File: src/rtl/epu_pkg.sv
// rtl/epu_pkg.sv - shared EPU sizing constants for the weight SRAM
package epu_pkg;
  localparam int ADDR_W    = 14;
  localparam int DATA_W    = 32;
  localparam int DEPTH     = 5168;
  localparam int BIAS_BASE = 5120;
endpackage

File: src/rtl/weight_sram_loader.sv
// rtl/weight_sram_loader.sv - streams host words into the weight SRAM system-load port
// One-stage registered write path; accumulates a 32-bit checksum of accepted words.
module weight_sram_loader #(
  parameter int DEPTH  = epu_pkg::DEPTH,
  parameter int ADDR_W = epu_pkg::ADDR_W,
  parameter int DATA_W = epu_pkg::DATA_W
) (
  input  logic              clk,
  input  logic              rst,
  input  logic              i_start,
  input  logic [ADDR_W-1:0] i_base_addr,
  input  logic [ADDR_W:0]   i_length,
  input  logic              i_abort,
  input  logic              i_data_valid,
  input  logic [DATA_W-1:0] i_data,
  output logic              o_data_ready,
  output logic              o_system_load,
  output logic              o_system_CEB,
  output logic              o_system_WEB,
  output logic [ADDR_W-1:0] o_system_A,
  output logic [DATA_W-1:0] o_system_DI,
  output logic              o_busy,
  output logic              o_done,
  output logic              o_err,
  output logic [31:0]       o_checksum
);
  typedef enum logic [1:0] {IDLE, LOAD, DRAIN, DONE} state_t;

  localparam logic [ADDR_W+1:0] L_DEPTH = (ADDR_W+2)'(DEPTH);
  localparam logic [ADDR_W:0]   L_REM_1 = (ADDR_W+1)'(1);
  localparam logic [ADDR_W-1:0] L_ADR_1 = ADDR_W'(1);

  state_t            r_state;
  logic [ADDR_W:0]   r_remaining;
  logic [ADDR_W-1:0] r_addr;
  logic              r_aborted;
  logic              r_busy;
  logic              r_done;
  logic              r_err;
  logic              r_ceb;
  logic              r_web;
  logic [ADDR_W-1:0] r_a;
  logic [DATA_W-1:0] r_di;
  logic [31:0]       r_checksum;

  logic [ADDR_W+1:0] w_end;
  logic              w_range_ok;
  logic              w_ready;
  logic              w_accept;

  // Extra headroom bit so base+length cannot overflow before the range compare.
  assign w_end      = {2'b00, i_base_addr} + {1'b0, i_length};
  assign w_range_ok = (w_end <= L_DEPTH);
  assign w_ready    = (r_state == LOAD) && (r_remaining != '0) && !i_abort;
  assign w_accept   = i_data_valid && w_ready;

  always_ff @(posedge clk) begin
    if (rst) begin
      r_state     <= IDLE;
      r_remaining <= '0;
      r_addr      <= '0;
      r_aborted   <= 1'b0;
      r_busy      <= 1'b0;
      r_done      <= 1'b0;
      r_err       <= 1'b0;
      r_ceb       <= 1'b1;
      r_web       <= 1'b1;
      r_a         <= '0;
      r_di        <= '0;
      r_checksum  <= '0;
    end else begin
      r_ceb  <= 1'b1;
      r_web  <= 1'b1;
      r_done <= 1'b0;
      r_err  <= 1'b0;
      case (r_state)
        IDLE: begin
          if (i_start) begin
            if (!w_range_ok) begin
              r_err <= 1'b1;
            end else begin
              r_addr      <= i_base_addr;
              r_remaining <= i_length;
              r_checksum  <= '0;
              r_aborted   <= 1'b0;
              r_busy      <= 1'b1;
              if (i_length == '0) begin
                r_state <= DONE;
                r_done  <= 1'b1;
              end else begin
                r_state <= LOAD;
              end
            end
          end
        end
        LOAD: begin
          if (i_abort) begin
            r_state   <= DRAIN;
            r_aborted <= 1'b1;
          end else if (w_accept) begin
            r_ceb       <= 1'b0;
            r_web       <= 1'b0;
            r_a         <= r_addr;
            r_di        <= i_data;
            r_addr      <= r_addr + L_ADR_1;
            r_remaining <= r_remaining - L_REM_1;
            r_checksum  <= r_checksum + 32'(i_data);
            if (r_remaining == L_REM_1) r_state <= DRAIN;
          end
        end
        DRAIN: begin
          r_state <= DONE;
          r_done  <= 1'b1;
          r_err   <= r_aborted;
        end
        DONE: begin
          r_state <= IDLE;
          r_busy  <= 1'b0;
        end
        default: r_state <= IDLE;
      endcase
    end
  end

  assign o_data_ready  = w_ready;
  assign o_system_load = r_busy;
  assign o_busy        = r_busy;
  assign o_system_CEB  = r_ceb;
  assign o_system_WEB  = r_web;
  assign o_system_A    = r_a;
  assign o_system_DI   = r_di;
  assign o_done        = r_done;
  assign o_err         = r_err;
  assign o_checksum    = r_checksum;
endmodule

File: config.mk
export PLATFORM = ihp-sg13g2
export DESIGN_NAME = weight_sram_loader
export DESIGN_NICKNAME = d
export VERILOG_FILES = /design/src/rtl/epu_pkg.sv /design/src/rtl/weight_sram_loader.sv
export SDC_FILE = /design/constraint.sdc
export NUM_CORES = 1
export LEC_CHECK = 0
export BUFFER_PORTS_ARGS = -buffer_cell sg13g2_buf_1
export CORE_MARGIN = 20
export CORE_UTILIZATION = 50
export DETAILED_ROUTE_END_ITERATION = 16
export GPL_TIMING_DRIVEN = 0
export PLACE_DENSITY = 0.73
export SLEW_MARGIN = 20
export SYNTH_ARGS = -nofsm -noshare
export SYNTH_HDL_FRONTEND = slang
export SYNTH_SLANG_ARGS = --single-unit
File: constraint.sdc
create_clock -name clk -period 3.1 [get_ports clk]
set_clock_uncertainty 0.2 [all_clocks]
set_input_delay 0.62 -clock clk [delete_from_list [all_inputs] [get_ports clk]]
set_output_delay 0.62 -clock clk [all_outputs]
set_load 0.03 [all_outputs]
==> results of run 1 <==
-- cells in the mapped netlist, drive strengths merged --
master / number / area [um2]
nor2b: 7 / 63.5
a221oi: 18 / 261
dfrbpq: 114 / 5580
nor4: 10 / 109
o21ai: 110 / 998
mux2: 10 / 181
or3: 8 / 102
nand3: 24 / 218
a22oi: 25 / 271
nand4: 11 / 120
buf: 103 / 1180
nand3b: 18 / 229
a21oi: 153 / 1400
or2: 27 / 247
and3: 3 / 38.1
tiehi: 1 / 7.26
and2: 33 / 299
nand2: 159 / 1150
xnor2: 27 / 392
inv: 47 / 259
and4: 1 / 14.5
nor3: 29 / 263
a21o: 12 / 154
xor2: 21 / 305
or4: 7 / 102
nor2: 100 / 733
nand2b: 12 / 109
-- metal layers --
metal,part of all wire [%],up-vias,global-route usage (%)
Metal5,0.14,-,0
Metal4,4.3,8,0.0888
Metal3,48,230,18.6
Metal2,48,3788,25.8
Metal1,-,4362,-
-- cells by family after synthesis --
kind of cell	share of synthesized area [%]
buffers and inverters	9.72
AO/OA/AOI/OAI	20.8
multiplexers	1.23
AND/OR/NAND/NOR	25.7
flip-flops	37.8
other	0.0491
XOR/XNOR	4.71
-- flip-flops by register name (all words and copies together) (netlist names) --
signal,flops
o_system_WEB,1
o_done,1
o_checksum,32
o_busy,1
r_state,2
o_err,1
o_system_DI,32
r_remaining,15
r_addr,14
o_system_A,14
r_aborted,1
-- how the worst min path moves through the flow --
stage | from | endpoint | slack [ps]
floorplan | r_remaining[14] | r_remaining[14] | 60
global placement | r_remaining[14] | r_remaining[14] | 80
detailed placement | o_system_DI[12] | o_system_DI[12] | 90
CTS | o_system_DI[23] | o_system_DI[23] | 90
global route | o_system_DI[29] | o_system_DI[29] | 110
finish | o_system_DI[23] | o_system_DI[23] | 90
-- stage by stage --
| step | total power, mW | area [um2] | hold WS [ps] | instances |
|---|---|---|---|---|
| global placement | 2.30 | 16500 | 81.3 | 1319 |
| finish | 4.47 | 18400 | 90.4 | 1435 |
| floorplan | 2.23 | 15600 | 64.8 | 1203 |
| global route | 4.60 | 18400 | 109 | 1435 |
| CTS | 4.48 | 18400 | 94.9 | 1432 |
| detailed placement | 2.32 | 16800 | 88.2 | 1369 |
-- report_power, final --
group          internal [mW]  switching [mW]  total [mW]
Combinational          0.110           0.188       0.298
Sequential              2.01         0.00507        2.01
Clock                   1.54           0.625        2.17
Total                   3.66           0.818        4.47
-- worst max-delay path: cells and delay by family --
family	cells	cell delay [ps]
AND/OR/NAND/NOR	3	280
AO/OA/AOI/OAI	10	1240
buffers and inverters	7	830
-- repair_timing --
action	4_1_cts	5_1_grt
endpoints found under the setup margin	0	45
gates resized for setup	0	4
setup buffers	0	3
-- layout make-up --
cell class | count | area [um2] | area share, %
inverters | 47 | 259 | 1.41
flip-flops and latches | 114 | 5580 | 30.3
clock buffers | 49 | 1500 | 8.16
plain buffers | 103 | 1180 | 6.39
multi-input cells | 825 | 7760 | 42.1
clock inverters | 14 | 76.2 | 0.414
tie cells | 114 | 827 | 4.49
repair buffers | 169 | 1230 | 6.70
-- layout by cell type (no fill, tap or decap), drive strengths merged, types with 24 or more instances in the layout --
master and n:
nand2 159, and2 33, o21ai 110, nor2 100, inv 61, a22oi 25
dfrbpq 114, tiehi 114, nand3 24, nor3 29, or2 27, buf 321
xnor2 27, a21oi 153
==> reports/results.ini, run 1 <==
[critical_path]
cp_common_cell=o21ai_1
required_ps=3130
worst-r2r-setup-slack_ps=290
worstSetupStartpoint=i_length[0]
cp_cell_sequence=buf_8, and2_1, o21ai_1, buf_4, buf_1, a21o_1, a21o_2, nand4_1, a22oi_1, buf_2, a21o_1, a21oi_1, o21ai_1, a21oi_2, nor2_2, buf_8, buf_4, buf_1, o21ai_1, a21oi_1
critPathMaxFanout=8
critPathLaunchType=input port
arrival_ps=2980
worst_setup_path_end_kind=flop
reg2reg_depth=17
slowest_delay_ps=200
worst_r2r_endpoint=o_system_A[10]
crit_path_end=r_addr[1]
r2r_start=r_remaining[3]
cp_slowest_cell=o21ai_1
crit_type=input port to flop

[synthesis]
ys_ff_latch=114
synthCells=1090
synth_cell_type_count=36
seq_area_frac_synth_pct=37.8
yosysWarningCount=1
synth.cell_area_mm2=0.0148
synth_area_per_cell_um2=13.6

[die]
initial_core_util_pct=51.9
die_x_um=212
tapCellCount=0
die_h_um=212
design.core.area_mm2=0.0285
ios=151
rows=44
fp.dieArea_mm2=0.0449

[power]
power.leakage_nw=720
p_per_area_mw_per_mm2=243
vdd_drop_max_v=0.0104

[drt]
drcViolationCount=0
wl_metal4_mm=1.57
routed_wl_mm=36.7
wl_metal3_mm=17.4
firstDrtPassIters=5
routedLengthmetal2_mm=17.6
drtAntennaViolNets=0
vias=8388
drtIter0Drc=553
via_per_inst=5.85
avgRoutedWirePerCell_um=25.5

[timing]
setup_viol=0
fmax_mhz=338
drv_fanout=1
slew_headroom_pct=86.4
fin_crit_ps=2960
worst_slew_pin_slew_ps=341
final.period_utilization_pct=95.3
final_hold_viol_count=0
drv_slew=0
worst_slack_ps=145
tns_ps=0

[hold_path]
hold_path_depth=2
hold_class=flop to flop

[cts]
insertion_delay_ps=370
numClockSinks=114
cts_max_level=5
cts_made_buffers=49
hold_buffers=0
clk_pin_slew_ps=20
clk_path_buf_depth=3
cts_root_buf=buf_8
cts_tree=done

[final_layout]
area_growth_pct=24.6
final_core_util_pct=64.6
num-fill-cells=1563
final_layout_size_suffix_gt1_share_pct=7.46
insertedDiodeCount=0
finalNetCount=1489

[global_route]
grt_max_degree=17
grt_pass1_vias=8329
grt_pass1_wl_mm=56.7
grt_antenna_before_repair=0
globalRouteOverflowTotal=0
grtUsageTotal_pct=10.9

[flow_run]
maxCapViolations=0

[placement]
pre_cts_slack_ps=-302
place_hpwl_mm=29.3
gp_congestion=0.540
port_buffers=116

[outcome]
violations=max-fanout violations
status=finished, violations left

(Power assumes the default switching activity.)
==> inputs of run 2 (changes only) <==
- CELL_PAD_IN_SITES_DETAIL_PLACEMENT: default -> 1
- CELL_PAD_IN_SITES_GLOBAL_PLACEMENT: default -> 2
- CORE_UTILIZATION: 50 -> 36
- PLACE_DENSITY: 0.73 -> 0.82
- SKIP_LAST_GASP: default -> 1
==> reports/results.ini, run 2 (synthesized netlist as in run 1, its figures left out) <==
[die]
die_h_um=243  ; was 212 um
ios=151  ; unchanged
rows=52  ; was 44
fp.dieArea_mm2=0.0589  ; was 0.0449 mm2
initial_core_util_pct=37.2  ; was 51.9%
design.core.area_mm2=0.0397  ; was 0.0285 mm2
die_x_um=243  ; was 212 um
tapCellCount=0  ; unchanged

[critical_path]
slowest_delay_ps=200  ; about the same
critPathLaunchType=input port  ; unchanged
critPathBufInv=7  ; unchanged
crit_type=input port to flop  ; unchanged
r2r_start=r_remaining[0]  ; was r_remaining[3]
arrival_ps=3040  ; was 2980 ps
reg2reg_depth=17  ; unchanged
critPathMaxFanout=8  ; unchanged
cp_slowest_cell=a221oi_1  ; was o21ai_1
crit_cells=20  ; unchanged
worst_setup_path_end_kind=flop  ; unchanged
worst_r2r_endpoint=o_system_A[10]  ; unchanged
worst-r2r-setup-slack_ps=380  ; was 290 ps
cp_cell_sequence=buf_8, buf_1, or3_1, buf_1, nand2_1, a221oi_1, or3_1, a22oi_1, a221oi_1, nand4_1, buf_2, a21oi_1, o21ai_1, a21oi_2, or2_1, buf_8, buf_8, buf_1, o21ai_1, a221oi_1  ; was buf_8, and2_1, o21ai_1, buf_4, buf_1, a21o_1, a21o_2, nand4_1, a22oi_1, buf_2, a21o_1, a21oi_1, o21ai_1, a21oi_2, nor2_2, buf_8, buf_4, buf_1, o21ai_1, a21oi_1
required_ps=3120  ; was 3130 ps
critical-path-top-delay-family=compound AO/OA/AOI/OAI gates  ; unchanged

[timing]
final_hold_viol_count=0  ; unchanged
final.period_utilization_pct=97.4  ; was 95.3%
fmax_mhz=331  ; was 338 MHz
drv_slew=0  ; unchanged
setup_viol=0  ; unchanged
drv_fanout=1  ; unchanged
fin_crit_ps=3020  ; was 2960 ps
slew_headroom_pct=87.2  ; was 86.4%
worst_slew_pin_slew_ps=321  ; was 341 ps
rsz0062_at_grt=true

[hold_path]
hold_path_depth=2  ; unchanged
holdPathEnd=o_system_A[9]  ; was o_system_DI[23]
hold_class=flop to flop  ; unchanged
min-delay-start=o_system_A[9]  ; was o_system_DI[23]

[final_layout]
insertedDiodeCount=0  ; unchanged
regArea_mm2=0.00558  ; unchanged
area_growth_pct=24.7  ; was 24.6%
finalNonFillerCells=1436  ; was 1435
final_area_mm2=0.0184  ; about the same
multi_input_area_mm2=0.00777  ; was 0.00776 mm2
final_core_util_pct=46.4  ; was 64.6%
mostFrequentLayoutCell=buf_1  ; unchanged
mostFrequentLayoutCells=buf_1, nand2_1, a21oi_1  ; unchanged
finalNetCount=1490  ; was 1489
num-fill-cells=2932  ; was 1563
final_layout_size_suffix_gt1_share_pct=7.59  ; was 7.46%

[cts]
cts_made_buffers=49  ; unchanged
hold_buffers=0  ; unchanged
cts_root_buf=buf_8  ; unchanged
cts_max_level=5  ; unchanged
clk_path_buf_depth=3  ; unchanged
clk_pin_slew_ps=20  ; about the same
cts_tree=done  ; unchanged
insertion_delay_ps=370  ; about the same
numClockSinks=114  ; unchanged

[drt]
routed_wl_mm=41.6  ; was 36.7 mm
via_per_inst=5.80  ; was 5.85
drcViolationCount=0  ; unchanged
vias=8329  ; was 8388
drtIter0Drc=288  ; was 553
avgRoutedWirePerCell_um=29.0  ; was 25.5 um
drtAntennaViolNets=0  ; unchanged
firstDrtPassIters=4  ; was 5

[global_route]
grtUsageTotal_pct=9.40  ; was 10.9%
globalRouteOverflowTotal=0  ; unchanged
grt_pass1_vias=8889  ; was 8329
grt_antenna_before_repair=0  ; unchanged
grt_pass1_wl_mm=63.3  ; was 56.7 mm
grt_max_degree=17  ; unchanged

[power]
p_per_area_mw_per_mm2=244  ; was 243 mW/mm2
vdd_drop_max_v=0.0140  ; was 0.0104 V
switching_share_pct=18.7  ; was 18.3%
power.leakage_nw=1280  ; was 720 nW
seqPwrFrac_pct=44.7  ; was 44.9%
p_switching_mw=0.841  ; was 0.818 mW
clockPowerShare_pct=48.4  ; about the same
p_total_mw=4.50  ; was 4.47 mW
p_int_mw=3.66  ; about the same
p_comb_share_pct=6.8  ; was 6.7%

[outcome]
violations=max-fanout violations  ; unchanged
status=finished, violations left  ; unchanged

[placement]
gp_congestion=0.525  ; was 0.540
placed_cell_area_mm2=0.0168  ; unchanged
placed_cells=1369  ; unchanged
port_buffers=116  ; unchanged
place_hpwl_mm=33.6  ; was 29.3 mm

[flow_run]
maxCapViolations=0  ; unchanged

-- run 2: worst reg2reg max path, delay by kind of cell, from the launching register on --
| family | cells | stage delay (ps) |
|---|---|---|
| AOI/OAI and AO/OA | 1 | 70 |
| buffers and inverters | 7 | 1080 |
| DFF | 1 | 240 |
| and+or+nand+nor | 9 | 1010 |
-- run 2: how the worst max path moves through the flow --
stage              startpoint        endpoint
2_1_floorplan      i_data[19]  o_checksum[31]
3_3_place_gp        i_data[2]  o_checksum[31]
3_5_place_dp   i_base_addr[2]       r_addr[0]
4_1_cts        i_base_addr[2]       r_addr[0]
5_1_grt           i_length[0]       r_addr[0]
6_report       i_base_addr[2]       r_addr[0]
-- run 2: cell type report --
cell class              instances  area share, %
plain buffers                 103           6.38
clock buffers                  49           8.15
multi-input cells             825           42.1
clock inverters                14          0.413
flip-flops and latches        114           30.3
inverters                      47           1.41
repair buffers                170           6.74
tie cells                     114           4.49
-- run 2: metal layers --
metal	GRT usage, %	wire length (um)	up-vias
Metal1	-	-	4366
Metal2	21.8	21300	3865
Metal3	16.2	19800	94
Metal4	0.163	560	4
Metal5	0	15	-
-- run 2: stage by stage --
stage / setup TNS, ps / hold WS, ps / setup WS [ps]
4_1_cts: 0 / 95.1 / 41.2
3_5_place_dp: -12070 / 88.3 / -327
3_3_place_gp: -149 / 82.2 / -149
5_1_grt: -45.2 / 109 / -45.2
2_1_floorplan: 0 / 64.8 / 348
6_report: 0 / 92.7 / 81.0
-- run 2: power by group through the flow --
stage	clock network [mW]	registers [mW]	logic (mW)
4_1_cts	2.20	2.01	0.303
6_report	2.18	2.01	0.308
2_1_floorplan	0	2.03	0.204
3_5_place_dp	0	2.03	0.302
3_3_place_gp	0	2.03	0.288
5_1_grt	2.29	2.01	0.343
-- run 2: what timing repair did --
item	in CTS	in global routing
setup buffers	0	4
setup endpoints to repair	0	53
gates resized for setup	0	5
endpoints found under the hold margin	0	0
==> inputs of run 3 (changes only) <==
- CORE_MARGIN: 20 -> default
==> reports/results.ini, run 3 (synthesized netlist as in run 1, its figures left out) <==
[final_layout]
final_layout_size_suffix_gt1_share_pct=8.29  ; was 7.59%
multi_input_area_mm2=0.00779  ; was 0.00777 mm2
regArea_mm2=0.00558  ; unchanged
finalNetCount=1490  ; unchanged
final_core_util_pct=45.6  ; was 46.4%
mostFrequentLayoutCells=buf_1, nand2_1, a21oi_1  ; unchanged
mostFrequentLayoutCell=buf_1  ; unchanged
insertedDiodeCount=0  ; unchanged
area_growth_pct=24.9  ; was 24.7%
finalNonFillerCells=1436  ; unchanged
num-fill-cells=2970  ; was 2932

[die]
tapCellCount=0  ; unchanged
rows=53  ; was 52
die_h_um=238  ; was 243 um
design.core.area_mm2=0.0405  ; was 0.0397 mm2
die_x_um=238  ; was 243 um
ios=151  ; unchanged
fp.dieArea_mm2=0.0565  ; was 0.0589 mm2
initial_core_util_pct=36.5  ; was 37.2%

[drt]
vias=8320  ; was 8329
drcViolationCount=0  ; unchanged
drtAntennaViolNets=0  ; unchanged
firstDrtPassIters=4  ; unchanged
avgRoutedWirePerCell_um=28.8  ; was 29.0 um
via_per_inst=5.79  ; was 5.80
drtIter0Drc=352  ; was 288
routed_wl_mm=41.4  ; was 41.6 mm

[critical_path]
cp_common_cell=buf_2
crit_type=input port to flop  ; unchanged
worst_setup_path_end_kind=flop  ; unchanged
crit_cells=21  ; was 20
critPathBufInv=8  ; was 7
arrival_ps=2970  ; was 3040 ps
critPathLaunchType=input port  ; unchanged
cp_slowest_cell=o21ai_1  ; was a221oi_1
critical-path-top-delay-family=compound AO/OA/AOI/OAI gates  ; unchanged
reg2reg_depth=17  ; unchanged
cp_cell_sequence=buf_8, buf_1, o21ai_1, buf_2, a21o_1, a21o_1, a21o_2, nand4_1, a22oi_1, buf_2, a21o_1, a21oi_1, o21ai_1, a21oi_2, buf_2, nor2_2, buf_8, buf_4, buf_2, o21ai_1, a21oi_1  ; was buf_8, buf_1, or3_1, buf_1, nand2_1, a221oi_1, or3_1, a22oi_1, a221oi_1, nand4_1, buf_2, a21oi_1, o21ai_1, a21oi_2, or2_1, buf_8, buf_8, buf_1, o21ai_1, a221oi_1
required_ps=3130  ; was 3120 ps
critPathMaxFanout=8  ; unchanged
slowest_delay_ps=190  ; was 200 ps

[hold_path]
hold_class=flop to flop  ; unchanged
hold_path_depth=2  ; unchanged

[timing]
hold_ws_ps=91.7  ; was 92.7 ps
drv_fanout=1  ; unchanged
final_hold_viol_count=0  ; unchanged
setup_viol=0  ; unchanged
final.period_utilization_pct=94.6  ; was 97.4%
fin_crit_ps=2930  ; was 3020 ps
slew_headroom_pct=86.1  ; was 87.2%
worst_slew_pin_slew_ps=348  ; was 321 ps
fmax_mhz=341  ; was 331 MHz
drv_slew=0  ; unchanged
rsz0062_at_grt=true  ; unchanged

[placement]
gp_congestion=0.529  ; was 0.525
port_buffers=116  ; unchanged
placed_cells=1369  ; unchanged
place_hpwl_mm=33.4  ; was 33.6 mm

[global_route]
grt_pass1_wl_mm=63.5  ; was 63.3 mm
grtUsageTotal_pct=9.69  ; was 9.40%
grt_pass1_vias=8935  ; was 8889
globalRouteOverflowTotal=0  ; unchanged
grt_max_degree=17  ; unchanged
grt_antenna_before_repair=0  ; unchanged

[power]
p_total_mw=4.50  ; about the same
p_int_mw=3.66  ; about the same
p_comb_share_pct=6.9  ; was 6.8%
vdd_drop_max_v=0.00941  ; was 0.0140 V
p_per_area_mw_per_mm2=244  ; about the same
p_switching_mw=0.844  ; was 0.841 mW
clockPowerShare_pct=48.5  ; was 48.4%
power.leakage_nw=1330  ; was 1280 nW
seqPwrFrac_pct=44.7  ; about the same
switching_share_pct=18.7  ; about the same

[cts]
clk_path_buf_depth=3  ; unchanged
cts_tree=done  ; unchanged
cts_made_buffers=49  ; unchanged
cts_max_level=5  ; unchanged
numClockSinks=114  ; unchanged
cts_root_buf=buf_8  ; unchanged
insertion_delay_ps=370  ; about the same
hold_buffers=0  ; unchanged
clk_pin_slew_ps=20  ; about the same

[outcome]
status=finished, violations left  ; unchanged
violations=max-fanout violations  ; unchanged

[flow_run]
maxCapViolations=0  ; unchanged

-- run 3: changes by cell type in the layout (fill, tap and decap cells not counted) --
| cell | change |
|---|---|
| nor4_1 | -1 |
| buf_2 | +8 |
| nor4_2 | +1 |
| nor3_2 | +1 |
| buf_1 | -8 |
| nor3_1 | -1 |
-- run 3: worst min-delay path: stages (launching register included) --
cell and delay, ps:
dfrbpq_1 170, nand2_1 30, a21oi_1 50
-- run 3: cell type report --
cell class | instances | area share (%)
Clock buffer | 49 | 8.14
Inverter | 47 | 1.40
Multi-Input combinational cell | 825 | 42.2
Sequential cell | 114 | 30.2
Timing Repair Buffer | 170 | 6.80
Buffer | 103 | 6.37
Tie cell | 114 | 4.48
Clock inverter | 14 | 0.412
-- run 3: timing repair --
action / in CTS / in global routing
gates resized for setup: 0 / 14
setup buffers: 2 / 2
pin swaps: 1 / 3
setup endpoints to repair: 6 / 53
-- run 3: final timing paths --
kind	from	endpoint	slack, ps
hold reg to reg	o_system_DI[13]	o_system_DI[13]	90
hold / removal	o_system_DI[13]	o_system_DI[13]	90
setup reg to reg	r_remaining[2]	o_system_A[12]	320
setup / recovery	i_length[2]	r_addr[4]	170
-- run 3: routing by layer --
metal / wire length, um / track usage [%]
Metal2: 20500 / 22.6
Metal3: 20000 / 16.6
Metal4: 874 / 0.160
Metal5: 25 / 0
-- run 3: stage by stage --
stage / TNS, ps / cell area, um2 / setup WS [ps]
2_1_floorplan: 0 / 15600 / 348
3_3_place_gp: -226 / 16500 / -136
3_5_place_dp: -17000 / 16800 / -469
4_1_cts: 0 / 18400 / 42.1
5_1_grt: 0 / 18500 / 8.76
6_report: 0 / 18500 / 166
-- run 3: power groups by stage --
stage | sequential, mW | clock, mW | combinational (mW)
floorplan | 2.03 | 0 | 0.204
global placement | 2.03 | 0 | 0.289
detailed placement | 2.03 | 0 | 0.302
CTS | 2.01 | 2.21 | 0.304
global route | 2.01 | 2.30 | 0.345
finish | 2.01 | 2.18 | 0.309
